**src/rtl/i2c_txn_sequencer.sv**
```systemverilog
// i2c_txn_sequencer: expands one register read/write request into an I2C master command stream.
// Optional per-command watchdog enabled by defining I2C_SEQ_TIMEOUT_EN (limit TIMEOUT_CYCLES).
`default_nettype none

module i2c_txn_sequencer #(
  parameter int TIMEOUT_CYCLES = 100000
) (
  input  logic       i_clk,
  input  logic       i_reset_n,
  input  logic       i_start,
  input  logic       i_rw,
  input  logic [6:0] i_dev_addr,
  input  logic [7:0] i_reg_addr,
  input  logic [7:0] i_wdata,
  output logic [7:0] o_rdata,
  output logic       o_busy,
  output logic       o_done,
  output logic       o_nack,
  output logic [2:0] o_cmd,
  output logic       o_wr_i2c,
  output logic [7:0] o_din,
  input  logic       i_ready,
  input  logic [7:0] i_dout,
  input  logic       i_ack
);

  localparam logic [2:0] CMD_START   = 3'b001;
  localparam logic [2:0] CMD_WR      = 3'b010;
  localparam logic [2:0] CMD_RD      = 3'b011;
  localparam logic [2:0] CMD_STOP    = 3'b100;
  localparam logic [2:0] CMD_RESTART = 3'b101;

  typedef enum logic [3:0] {
    S_IDLE, S_START, S_DEV_W, S_REG, S_DATA, S_RESTART,
    S_DEV_R, S_READ, S_STOP, S_WAIT, S_DONE
  } state_t;

  state_t     state_q, state_d, state_nx, phase_q, phase_d;
  logic       first_q;
  logic       rw_q;
  logic [6:0] dev_q;
  logic [7:0] reg_q, wdata_q;
  logic       accept, issue, cap, set_nack, nack_hit;
  logic [2:0] cmd_d;
  logic [7:0] din_d;

  always_comb begin
    state_d  = state_q;
    phase_d  = phase_q;
    accept   = 1'b0;
    issue    = 1'b0;
    cap      = 1'b0;
    set_nack = 1'b0;
    cmd_d    = o_cmd;
    din_d    = o_din;
    case (state_q)
      S_IDLE: begin
        if (i_start) begin
          accept  = 1'b1;
          state_d = S_START;
        end
      end
      S_WAIT: begin
        // The controller's ready may still be high in the cycle right after the strobe.
        if (!first_q && i_ready) begin
          case (phase_q)
            S_START:   state_d = S_DEV_W;
            S_DEV_W:   state_d = i_ack ? S_STOP : S_REG;
            S_REG:     state_d = i_ack ? S_STOP : (rw_q ? S_RESTART : S_DATA);
            S_DATA:    state_d = S_STOP;
            S_RESTART: state_d = S_DEV_R;
            S_DEV_R:   state_d = i_ack ? S_STOP : S_READ;
            S_READ: begin
              cap     = 1'b1;
              state_d = S_STOP;
            end
            default:   state_d = S_DONE;
          endcase
          set_nack = i_ack && (phase_q == S_DEV_W || phase_q == S_REG ||
                               phase_q == S_DATA  || phase_q == S_DEV_R);
        end
      end
      S_DONE: state_d = S_IDLE;
      default: begin
        if (i_ready) begin
          issue   = 1'b1;
          phase_d = state_q;
          state_d = S_WAIT;
          din_d   = 8'h00;
          case (state_q)
            S_START:   cmd_d = CMD_START;
            S_DEV_W: begin cmd_d = CMD_WR; din_d = {dev_q, 1'b0}; end
            S_REG:   begin cmd_d = CMD_WR; din_d = reg_q; end
            S_DATA:  begin cmd_d = CMD_WR; din_d = wdata_q; end
            S_RESTART: cmd_d = CMD_RESTART;
            S_DEV_R: begin cmd_d = CMD_WR; din_d = {dev_q, 1'b1}; end
            S_READ:  begin cmd_d = CMD_RD; din_d = 8'h01; end
            default:   cmd_d = CMD_STOP;
          endcase
        end
      end
    endcase
  end

`ifdef I2C_SEQ_TIMEOUT_EN
  localparam int CW = $clog2(TIMEOUT_CYCLES) + 1;
  logic [CW-1:0] tmo_cnt;
  logic          waiting, tmo_hit;

  assign waiting  = (state_q != S_IDLE) && (state_q != S_DONE);
  assign tmo_hit  = waiting && (state_d == state_q) && (tmo_cnt == CW'(TIMEOUT_CYCLES - 1));
  assign state_nx = tmo_hit ? S_DONE : state_d;
  assign nack_hit = set_nack || tmo_hit;

  always_ff @(posedge i_clk or negedge i_reset_n) begin
    if (!i_reset_n)                           tmo_cnt <= '0;
    else if (!waiting || state_nx != state_q) tmo_cnt <= '0;
    else                                      tmo_cnt <= tmo_cnt + 1'b1;
  end
`else
  assign state_nx = state_d;
  assign nack_hit = set_nack;
`endif

  always_ff @(posedge i_clk or negedge i_reset_n) begin
    if (!i_reset_n) begin
      state_q <= S_IDLE;
      phase_q <= S_IDLE;
      first_q <= 1'b0;
    end else begin
      state_q <= state_nx;
      phase_q <= phase_d;
      first_q <= issue;
    end
  end

  always_ff @(posedge i_clk or negedge i_reset_n) begin
    if (!i_reset_n) begin
      rw_q     <= 1'b0;
      dev_q    <= 7'd0;
      reg_q    <= 8'd0;
      wdata_q  <= 8'd0;
      o_nack   <= 1'b0;
      o_rdata  <= 8'd0;
      o_cmd    <= 3'b000;
      o_din    <= 8'd0;
      o_wr_i2c <= 1'b0;
    end else begin
      if (accept) begin
        rw_q    <= i_rw;
        dev_q   <= i_dev_addr;
        reg_q   <= i_reg_addr;
        wdata_q <= i_wdata;
      end
      if (accept)        o_nack <= 1'b0;
      else if (nack_hit) o_nack <= 1'b1;
      if (cap) o_rdata <= i_dout;
      o_cmd    <= cmd_d;
      o_din    <= din_d;
      o_wr_i2c <= issue;
    end
  end

  assign o_busy = (state_q != S_IDLE) && (state_q != S_DONE);
  assign o_done = (state_q == S_DONE);

endmodule

`default_nettype wire
```
**config.mk**
```make
export PLATFORM = asap7
export DESIGN_NAME = i2c_txn_sequencer
export DESIGN_NICKNAME = d
export VERILOG_FILES = /design/src/rtl/i2c_txn_sequencer.sv
export SDC_FILE = /design/constraint.sdc
export NUM_CORES = 1
export LEC_CHECK = 0
export BUFFER_PORTS_ARGS = -buffer_cell BUFx2_ASAP7_75t_R
export CORE_MARGIN = 1.5
export CORE_UTILIZATION = 56
export CORNER = BC
export DETAILED_ROUTE_END_ITERATION = 10
export PLACE_DENSITY = 0.9
export SYNTH_ARGS = -nofsm -noshare
export SYNTH_HDL_FRONTEND = slang
export SYNTH_SLANG_ARGS = --single-unit
export TNS_END_PERCENT = 100
```
**constraint.sdc**
```tcl
# times in ps, capacitances in fF
create_clock -name i_clk -period 255 [get_ports i_clk]
set_input_delay 38.25 -clock i_clk [delete_from_list [all_inputs] [get_ports i_clk]]
set_output_delay 38.25 -clock i_clk [all_outputs]
set_load 10 [all_outputs]
```
Word-level counts from Yosys, hierarchy flattened
Cells that the tools add are included.
{ "op_classes": {"mul": 0, "n_reduce_logical": 16, "n_div": 0, "bitwise": 1, "add_sub_neg": 0, "n_lt_le_gt_ge": 0, "n_shift": 0, "eq_ne": 19, "n_mux": 22} }
{ "ops": {"columns": ["cell", "n"], "rows": [
  ["$pmux W8 S5", 1],
  ["$eq A4 B3 Y1 const B", 8],
  ["$mux W4", 6],
  ["$pmux W4 S6", 1],
  ["$eq A4 B2 Y1 const B", 4],
  ["$mux W1", 12],
  ["$pmux W3 S4", 1],
  ["$pmux W4 S3", 1],
  ["$eq A4 B1 Y1 const B", 2],
  ["$eq A4 B4 Y1 const B", 2],
  ["$reduce_bool A4 Y1", 2],
  ["$logic_not A4 Y1", 1],
  ["$ne A2 B2 Y1 const B", 2],
  ["$ne A4 B4 Y1 const B", 1],
  ["$reduce_or A4 Y1", 1],
  ["$logic_and A1 B1 Y1", 3],
  ["$logic_or A1 B1 Y1", 3],
  ["$reduce_and A3 Y1", 1],
  ["$reduce_or A3 Y1", 1],
  ["$reduce_and A2 Y1", 1],
  ["$reduce_bool A2 Y1", 1],
  ["$reduce_or A2 Y1", 1],
  ["$logic_not A1 Y1", 1],
  ["$not A1 Y1", 1]
]} }
{ "word_totals": {"out_inout_bits": 23, "latchBits": 0, "ram_bits": 0, "mem_bits_ro": 0, "elab_cells": 69, "n_memories": 0, "in_bits": 37, "register_bits": 53} }

Logic depth before layout (Yosys ltp)
Gate-level depths: netlist of the first run.
{ "depth": {"depth_word": 9, "mapped_depth": 8, "mapped_depth_nobuf": 6} }

Least setup slack after synthesis of the first run
Ideal clock, no wire load.
{ "synth_path": {"path_type": "register -> register", "from": "reg state_q[1]", "to": "reg o_rdata[5]", "t_required_ps": 240.4, "stages_incl_launch_ff": 8, "path_slack_ps": 51.5, "arrival_time_ps": 188.9, "path_buffers": 2, "path_cell_list": "DFFASRHQNx1 > INVx1 > OR4x1 > OR5x1 > BUFx6f > BUFx12f > NAND2x1 > OA21x2"} }
{ "synth_via": {"elab_chain_len": 2} }
{ "synth_lines": {"columns": ["element", "line", "rtl"], "rows": [
  ["start, declared", "38", "state_t state_q, state_d, state_nx, phase_q, phase_d;"],
  ["start signal, assigned", "131", "state_q <= state_nx;"],
  ["$eq A4 B4 Y1", "56", "case (state_q)"],
  ["$mux W1", "56", null],
  ["end signal, assigned", "157", "if (cap) o_rdata <= i_dout;"],
  ["end, declared", "15", "output logic [7:0] o_rdata,"]
]} }
Every way passes these cells.
A chain may end at the register's enable or synchronous reset.

Worst setup path in the final report of the first run
{ "layout_path": {"from": "reg state_q[3]", "to": "out o_done"} }
{ "layout_via": {"elab_chain_len": 1} }
{ "layout_lines": {"columns": ["element", "line", "rtl"], "rows": [
  ["$eq A4 B4 Y1", "165", "assign o_done = (state_q == S_DONE);"],
  ["end, declared", "17", "output logic o_done,"]
]} }
Every way passes these cells.

==> results of run 1 <==
metal layers:
layer / up-vias / share of wire
M4: 43 / 0.13
M3: 200 / 0.48
M5: 0 / 0.051
M1: 1017 / -
M6: 0 / 0
M2: 1421 / 0.33
M7: - / 0
cells in the final DEF, fill, tap and decap left out, types with 4 or more instances in the layout:
master,synthesis,layout
BUFx2,7,65
OA222x2,8,8
AO21x1,31,31
DFFASRHQNx1,53,53
BUFx3,2,7
INVx1,32,32
NOR2x1,27,27
OAI21x1,6,6
OR3x1,4,4
NAND2x1,21,21
OA21x2,23,23
AND4x1,4,4
TIEHIx1,1,53
state kept, by name (all words and copies together) (netlist names):
signal,flops
wdata_q,8
o_rdata,8
o_cmd,3
o_din,8
rw_q,1
o_nack,1
state_q,4
phase_q,4
dev_q,7
reg_q,8
o_wr_i2c,1
worst paths after layout:
| check | from | to | slack (ps) | cells past startpoint |
|---|---|---|---|---|
| worst max register to register | state_q[1]$_DFFE_PN0P_ | o_din[2]$_DFFE_PN0P_ | 23 | 7 |
| min in group asynchronous | i_reset_n | wdata_q[0]$_DFFE_PN0P_ | 23 | 1 |
| worst max-delay path | state_q[3]$_DFFE_PN0P_ | o_done | 12 | 4 |
| worst min register to register | o_nack$_DFFE_PN0P_ | o_nack$_DFFE_PN0P_ | 40 | 1 |
| worst min-delay path | i_reg_addr[1] | reg_q[1]$_DFFE_PN0P_ | 4 | 2 |
| max in group asynchronous | i_reset_n | o_din[7]$_DFFE_PN0P_ | 192 | 1 |
critical path: stages (launching register included):
cell	delay, ps
DFFASRHQNx1	66
INVx1	18
BUFx3	21
AND4x1	27
BUFx2	29
area by class of cell:
type	instances	area share
tie cells	53	0.0499
clock buffers	7	0.0132
clock inverters	1	0.00157
well taps	60	0.0377
inverters	35	0.0345
repair buffers	67	0.109
multi-input cells	149	0.322
flip-flops and latches	53	0.433
power groups by stage:
stage	Clock (W)	Combinational, W	Sequential [W]
floorplan	0	0.000829	0.000647
global placement	0	0.000928	0.000675
detailed placement	0	0.000939	0.000679
CTS	0.000148	0.000942	0.000669
global route	0.000156	0.000978	0.000679
finish	0.000147	0.000941	0.000669
cell families after synthesis:
| logic type | synth area share |
|---|---|
| xor+xnor | 0.00840 |
| other cells | 0.00115 |
| flops | 0.526 |
| simple gates | 0.163 |
| compound gates | 0.220 |
| buf+inv | 0.0813 |
stage by stage:
step                setup slack (ps)  utilization  hold slack (ps)
detailed placement              33.4        0.688             40.3
global route                    5.52        0.699             2.13
global placement                38.5        0.688             40.0
finish                          11.8        0.699             4.39
floorplan                       51.5            -             21.3
CTS                             13.6        0.699             4.59
==> results.py, run 1 <==
metrics = {
    "timing": {
        "period_needed_ps": 243,
        "fin_crit_sh": 0.954,
        "hold_viol_final": 0,
        "maxSlewHeadroom": 0.456,
        "max_freq_ghz": 4.11,
        "setup_tns_ps": 0,
        "setup_violations": 0,
        "rsz0062_at_grt": "false",
        "drv_slew": 0,
        "tightest_slew_ps": 174,
        "skew_ps": 4.30,
    },
    "placement": {
        "placed_cells": 417,
        "dp_hpwl_um": 551,
        "gp_congestion": 0.590,
        "placed_cell_area_sq_um": 45.8,
        "io_buffer_count": 59,
    },
    "cts": {
        "clockRootBuffer": "BUFx2",
        "cts_buffers": 5,
        "cts_setup_buffers": 0,
        "hold_buffers": 0,
        "cts_htree_levels": 2,
        "max-clock-path-buffers": 2,
        "clock-sinks": 53,
        "clkSlewWorstSetupHoldPaths_ps": 34,
        "postCtsResizedCells": 0,
        "cts_tree": "built",
        "clock_latency_ps": 42,
    },
    "logic_synthesis": {
        "yosysWarnings": 1,
        "syn_inst": 252,
        "avgSynthCellArea_sq_um": 0.152,
        "ys_async_sr_fraction": 1.00,
        "yosysTopAreaCell": "DFFASRHQNx1",
        "synth_ff_type": "DFFASRHQNx1",
        "synth.most_common_cell": "DFFASRHQNx1",
        "ys_ff_latch": 53,
        "seq_area_frac_synth": 0.526,
        "yosysTopAreaCellShare": 0.526,
        "synthTopCellsByArea": "DFFASRHQNx1 (53%), AO21x1 (7.1%), NOR2x1 (6.2%)",
        "netlist-cell-type-count": 32,
        "synthTopCellsByCount": "DFFASRHQNx1 (53), INVx1 (32), AO21x1 (31)",
        "synth.cell_area_sq_um": 38.2,
    },
    "cells_and_area": {
        "finalInstanceArea_sq_um": 46.5,
        "area.sequential_sq_um": 20.1,
        "antennaDiodeCount": 0,
        "num-fill-cells": 337,
        "layout.cells.non_filler": 425,
        "nets": 401,
        "area_growth_pct": 21.6,
        "multi_input_area_sq_um": 14.9,
        "layout-drive-gt1-share": 0.326,
    },
    "power_and_ir_drop": {
        "p_per_area_nw_per_um2": 37800,
        "clockPowerShare": 0.084,
        "p_int_w": 0.000995,
        "swShare": 0.434,
        "p_sw_w": 0.000762,
        "power_leakage_nw": 21.6,
        "power_w": 0.00176,
        "p_comb_frac": 0.535,
        "p_seq_frac": 0.381,
        "irDropWorstVdd_uv": 7250,
    },
    "worst_setup_path": {
        "required_ps": 217,
        "cp_max_fo": 8,
        "arrival_ps": 205,
        "endpoint_kind": "primary output",
        "start_kind": "flop",
        "critPathKind": "reg -> out",
    },
    "detailed_routing": {
        "vias": 2681,
        "wl_per_cell_um": 1.67,
        "first_pass_iters": 4,
        "drt-m2-wl_um": 236,
        "final_antenna_net_count": 0,
        "dr_wl_m4_um": 93,
        "m3_length_um": 342,
        "drc_errors": 0,
        "drt_iter0_drc": 48,
        "viasPerCell": 6.31,
        "drt_wl_total_um": 708,
    },
    "floorplan": {
        "die_x_um": 11.3,
        "fp.coreArea_sq_um": 66.5,
        "die_h_um": 11.3,
        "initial_utilization": 0.574,
        "die-area_sq_um": 127,
        "io_pins": 60,
        "rows": 30,
    },
    "grt": {
        "global_route.overflow_total": 0,
        "grt.m2_usage": 0.149,
        "busiest_layer": "M2",
        "grt_max_degree": 54,
        "m3_usage": 0.140,
        "grt_pass1_vias": 2564,
        "m4_usage": 0.0318,
        "grt_pass1_wl_mm": 1.18,
        "track_usage": 0.0704,
    },
    "hold_path": {
        "min_path_type": "in -> reg",
    },
    "status": {
        "status": "finished clean",
    },
    "flow_run": {
        "cap_violations": 0,
    },
}
Note: power is estimated with default switching activity, not from simulation.
==> run 2, diff against run 1 <==
--- a/config.mk
+++ b/config.mk
@@ -5,9 +5,10 @@
 export SDC_FILE = /design/constraint.sdc
 export NUM_CORES = 1
 export LEC_CHECK = 0
+export ABC_AREA = 1
 export BUFFER_PORTS_ARGS = -buffer_cell BUFx2_ASAP7_75t_R
 export CORE_MARGIN = 1.5
-export CORE_UTILIZATION = 56
+export CORE_UTILIZATION = 57
 export CORNER = BC
 export DETAILED_ROUTE_END_ITERATION = 10
 export PLACE_DENSITY = 0.9
==> results.py, run 2 <==
metrics = {
    "cells_and_area": {
        "num-fill-cells": 411,
        "area_growth_pct": 18.4,
        "antennaDiodeCount": 0,
        "layout-drive-gt1-share": 0.238,
        "final_common_cell": "BUFx2",
        "layout_common_cells": "BUFx2 (64), DFFASRHQNx1 (53), TIEHIx1 (53)",
        "fin_util": 0.686,
        "layout.cells.non_filler": 485,
        "nets": 458,
    },
    "cts": {
        "hold_buffers": 0,
        "max-clock-path-buffers": 2,
        "postCtsResizedCells": 0,
        "clock-sinks": 53,
        "cts_htree_levels": 2,
        "clock_latency_ps": 42,
        "cts_buffers": 5,
        "cts_setup_buffers": 0,
        "cts_tree": "built",
        "clockRootBuffer": "BUFx2",
        "clkSlewWorstSetupHoldPaths_ps": 34,
    },
    "logic_synthesis": {
        "yosysWarnings": 1,
        "netlist-cell-type-count": 28,
        "yosysTopAreaCell": "DFFASRHQNx1",
        "seq_area_frac_synth": 0.459,
        "ys_async_sr_fraction": 1.00,
        "yosysTopAreaCellShare": 0.459,
        "synthTopCellsByCount": "DFFASRHQNx1 (53), INVx1 (52), AND3x1 (36), AO21x1 (36), NOR2x1 (27)",
        "synth.cell_area_sq_um": 43.8,
        "syn_inst": 313,
        "synth_ff_type": "DFFASRHQNx1",
        "avgSynthCellArea_sq_um": 0.140,
        "synthTopCellsByArea": "DFFASRHQNx1 (46%), AND3x1 (7.2%), AO21x1 (7.2%)",
        "ys_ff_latch": 53,
        "synth.most_common_cell": "DFFASRHQNx1",
    },
    "placement": {
        "gp_congestion": 0.553,
        "placed_cells": 478,
        "io_buffer_count": 59,
        "dp_hpwl_um": 660,
    },
    "worst_setup_path": {
        "required_ps": 217,
        "start_kind": "flop",
        "arrival_ps": 205,
        "slowest_delay_ps": 63,
        "critPathKind": "reg -> out",
        "cp_top_family": "flip-flops",
        "timing.rr.start": "state_q[0]$_DFFE_PN0P_",
        "regToRegSetupSlack_ps": 17,
        "rr_endpoint": "o_din[2]$_DFFE_PN0P_",
        "crit_chain": "BUFx3 > NAND2x1 > NOR2x1 > NOR2x1 > BUFx2",
        "slowest_stage": "DFFASRHQNx1",
        "cp_max_fo": 5,
        "critPathBufInv": 2,
        "cp_common_cell": "NOR2x1",
        "r2r_cells": 8,
        "endpoint_kind": "primary output",
    },
    "floorplan": {
        "die_x_um": 11.8,
        "io_pins": 60,
        "fp.coreArea_sq_um": 75.6,
        "die_h_um": 11.8,
        "die-area_sq_um": 138,
        "rows": 32,
        "initial_utilization": 0.579,
    },
    "timing": {
        "max_freq_ghz": 4.11,
        "tightest_slew_ps": 168,
        "skew_ps": 4.62,
        "setup_violations": 0,
        "maxSlewHeadroom": 0.476,
        "hold_viol_final": 0,
        "fin_crit_sh": 0.953,
        "setup_tns_ps": 0,
        "drv_slew": 0,
        "rsz0062_at_grt": "false",
        "period_needed_ps": 243,
    },
    "detailed_routing": {
        "viasPerCell": 6.30,
        "wl_per_cell_um": 1.72,
        "drt_wl_total_um": 836,
        "final_antenna_net_count": 0,
        "vias": 3056,
        "drc_errors": 0,
        "drt_iter0_drc": 80,
        "first_pass_iters": 3,
    },
    "hold_path": {
        "hold_depth": 2,
        "min_from": "i_wdata[0]",
        "min_to": "wdata_q[0]$_DFFE_PN0P_",
        "min_path_type": "in -> reg",
    },
    "status": {
        "status": "finished clean",
    },
    "grt": {
        "grt_pass1_wl_mm": 1.34,
        "grt_pass1_vias": 2799,
        "track_usage": 0.0738,
        "global_route.overflow_total": 0,
        "grt_max_degree": 54,
    },
    "power_and_ir_drop": {
        "p_per_area_nw_per_um2": 36100,
        "irDropWorstVdd_uv": 9140,
        "power_leakage_nw": 24.3,
    },
    "flow_run": {
        "cap_violations": 0,
    },
}
==> run 2: cell types whose count changed after synthesis, moves of 5 or more <==
| cell | previous run | this run |
|---|---|---|
| INVx1 | 32 | 52 |
| AO21x1 | 31 | 36 |
| NOR2x2 | 0 | 14 |
| AND3x1 | 3 | 36 |
| AOI21x1 | 2 | 15 |
| OA222x2 | 8 | 0 |
| OAI21x1 | 6 | 15 |
| AOI211x1 | 0 | 7 |
| OA21x2 | 23 | 0 |
==> run 2: worst max path at each step <==
stage                           start              endpoint  slack, ps  cells after the start
2_1_floorplan  state_q[1]$_DFFE_PN0P_                o_busy         52                      5
3_3_place_gp   state_q[0]$_DFFE_PN0P_  o_din[0]$_DFFE_PN0P_         29                      8
3_5_place_dp   state_q[0]$_DFFE_PN0P_  o_din[0]$_DFFE_PN0P_         25                      8
4_1_cts        state_q[1]$_DFFE_PN0P_                o_busy         12                      5
5_1_grt        state_q[1]$_DFFE_PN0P_                o_busy          5                      5
6_report       state_q[1]$_DFFE_PN0P_                o_busy         12                      5
==> run 2: cell families after synthesis <==
group	after synthesis	share of synthesized area
AO/OA/AOI/OAI	79	0.198
buffers and inverters	71	0.0939
flip-flops	53	0.459
other	1	0.000999
AND/OR/NAND/NOR	109	0.249
==> run 2: worst register-to-register path, delay by kind of cell (launching register included) <==
kind | cells | stage delay (ps)
buf+inv | 2 | 45
simple gates | 4 | 73
flops | 1 | 70
compound gates | 2 | 37
==> run 2: power breakdown <==
group	switching (W)	leakage [nW]	total, W	internal, W
sequential	0.0000961	6.13	0.000619	0.000522
clock	0.0000975	0.435	0.000145	0.0000474
combinational	0.000756	17.7	0.00111	0.000352
total	0.000950	24.3	0.00187	0.000922
==> run 2: routing by layer <==
metal / wire (um) / global-route usage
M5: 30 / 0.0201
M4: 94 / 0.0166
M2: 322 / 0.185
M7: 0 / 0
M3: 390 / 0.140
M6: 0 / 0
==> run 2: cell type report <==
cell class / count / area (sq um) / area share
clock buffers: 6 / 0.539 / 0.0104
clock inverters: 1 / 0.0875 / 0.00169
inverters: 56 / 2.54 / 0.0489
multi-input cells: 188 / 19.6 / 0.377
flip-flops and latches: 53 / 20.1 / 0.388
well taps: 64 / 1.87 / 0.0360
tie cells: 53 / 2.32 / 0.0447
repair buffers: 64 / 4.86 / 0.0936
==> run 2: stage by stage <==
step,hold slack (ps),cell area [sq um],total power (W),worst slack [ps]
floorplan,21.3,46.1,0.00159,52.0
global placement,38.3,51.2,0.00172,29.4
detailed placement,38.3,51.2,0.00174,24.8
CTS,3.59,51.8,0.00187,11.8
global route,1.47,51.8,0.00193,5.09
finish,4.30,51.8,0.00187,11.9
==> run 3, diff against run 2 <==
--- a/config.mk
+++ b/config.mk
@@ -5,13 +5,12 @@
 export SDC_FILE = /design/constraint.sdc
 export NUM_CORES = 1
 export LEC_CHECK = 0
-export ABC_AREA = 1
 export BUFFER_PORTS_ARGS = -buffer_cell BUFx2_ASAP7_75t_R
 export CORE_MARGIN = 1.5
-export CORE_UTILIZATION = 57
+export CORE_UTILIZATION = 44
 export CORNER = BC
 export DETAILED_ROUTE_END_ITERATION = 10
-export PLACE_DENSITY = 0.9
+export PLACE_DENSITY = 0.75
 export SYNTH_ARGS = -nofsm -noshare
 export SYNTH_HDL_FRONTEND = slang
 export SYNTH_SLANG_ARGS = --single-unit
==> results.py, run 3 (synthesis results as in run 1) <==
metrics = {
    "placement": {
        "gp_congestion": 0.566,
        "io_buffer_count": 59,
        "dp_hpwl_um": 565,
        "placed_cells": 426,
    },
    "detailed_routing": {
        "vias": 2593,
        "drt_iter0_drc": 90,
        "drt_wl_total_um": 739,
        "first_pass_iters": 3,
        "drc_errors": 0,
        "viasPerCell": 5.97,
        "wl_per_cell_um": 1.70,
        "final_antenna_net_count": 0,
    },
    "cells_and_area": {
        "layout-drive-gt1-share": 0.328,
        "nets": 402,
        "final_common_cell": "BUFx2",
        "area_growth_pct": 23.1,
        "layout.cells.non_filler": 434,
        "num-fill-cells": 477,
        "antennaDiodeCount": 0,
        "layout_common_cells": "BUFx2 (64), DFFASRHQNx1 (53), TIEHIx1 (53)",
    },
    "cts": {
        "clockRootBuffer": "BUFx2",
        "cts_buffers": 5,
        "clock_latency_ps": 44,
        "cts_tree": "built",
        "max-clock-path-buffers": 2,
        "cts_htree_levels": 2,
        "clkSlewWorstSetupHoldPaths_ps": 36,
        "hold_buffers": 0,
        "postCtsResizedCells": 0,
        "clock-sinks": 53,
        "cts_setup_buffers": 0,
    },
    "timing": {
        "rsz0062_at_grt": "false",
        "setup_violations": 0,
        "max_freq_ghz": 4.17,
        "tightest_slew_ps": 176,
        "setup_tns_ps": 0,
        "skew_ps": 4.95,
        "drv_slew": 0,
        "hold_viol_final": 0,
        "period_needed_ps": 240,
        "fin_crit_sh": 0.940,
        "maxSlewHeadroom": 0.449,
    },
    "worst_setup_path": {
        "endpoint_kind": "primary output",
        "critPathKind": "reg -> out",
        "required_ps": 217,
        "start_kind": "flop",
        "slowest_stage": "DFFASRHQNx1",
        "crit_chain": "INVx1 > BUFx3 > AND4x1 > BUFx2",
        "cp_max_fo": 8,
        "arrival_ps": 201,
        "regToRegSetupSlack_ps": 30,
        "slowest_delay_ps": 64,
    },
    "floorplan": {
        "die_x_um": 12.3,
        "io_pins": 60,
        "initial_utilization": 0.448,
        "rows": 34,
        "die_h_um": 12.3,
        "fp.coreArea_sq_um": 85.3,
        "die-area_sq_um": 152,
    },
    "hold_path": {
        "min_path_type": "in -> reg",
    },
    "power_and_ir_drop": {
        "p_per_area_nw_per_um2": 38000,
        "irDropWorstVdd_uv": 7560,
        "power_leakage_nw": 22.0,
    },
    "grt": {
        "track_usage": 0.0605,
        "global_route.overflow_total": 0,
        "grt_pass1_wl_mm": 1.20,
        "grt_max_degree": 54,
        "grt_pass1_vias": 2501,
    },
    "status": {
        "status": "finished clean",
    },
    "flow_run": {
        "cap_violations": 0,
    },
}
-- run 3: changes by cell type in the layout (fill, tap and decap cells not counted), sizes merged, moves of 9 or more --
cell	delta
OAI21	-9
INV	-21
AND3	-32
AOI21	-13
NOR2	-14
OA21	+23
-- run 3: critical path, delay by kind of cell (launching register included) --
family | cells | cell delay, ps
buf+inv | 3 | 65
flops | 1 | 64
simple gates | 1 | 27
-- run 3: report_power, final --
part | switching [W] | internal (W)
Combinational | 0.000543 | 0.000403
Clock | 0.000103 | 0.0000753
Sequential | 0.000121 | 0.000544
Total | 0.000767 | 0.00102
-- run 3: worst paths after layout --
kind | cells after the start | endpoint | startpoint
max | 4 | o_done | state_q[3]$_DFFE_PN0P_
min | 2 | reg_q[4]$_DFFE_PN0P_ | i_reg_addr[4]
max reg2reg | 6 | phase_q[3]$_DFFE_PN0P_ | state_q[3]$_DFFE_PN0P_
min reg2reg | 1 | o_nack$_DFFE_PN0P_ | o_nack$_DFFE_PN0P_
max in group asynchronous | 1 | reg_q[1]$_DFFE_PN0P_ | i_reset_n
min in group asynchronous | 1 | o_rdata[5]$_DFFE_PN0P_ | i_reset_n
-- run 3: area by class of cell --
class                      instances  area [sq um]  area share
clock inverter                     1         0.102     0.00217
sequential                        53          20.1       0.427
clock buffer                       7         0.773      0.0164
tie                               53          2.32      0.0493
tap                               68          1.98      0.0422
multi-input combinational        149          14.9       0.318
timing repair buffer              68          5.21       0.111
inverter                          35          1.60      0.0341
-- run 3: per-stage QoR --
stage	instance area, sq um	hold slack (ps)	utilization	power, W	worst slack (ps)
detailed placement	46.1	40.2	0.541	0.00162	35.6
global placement	46.1	40.0	0.541	0.00162	38.4
floorplan	40.5	21.3	-	0.00148	51.5
finish	47.0	3.52	0.551	0.00179	15.3
CTS	47.0	2.94	0.551	0.00179	13.9
global route	47.0	0.393	0.551	0.00185	6.10
-- run 3: metal layers --
metal  track usage  vias to the layer above  wire length, um
M1               -                     1019                -
M2           0.134                     1396              269
M3           0.118                      151              349
M4          0.0263                       27               92
M5          0.0187                        0               27
M6               0                        0                0
M7               0                        -                0
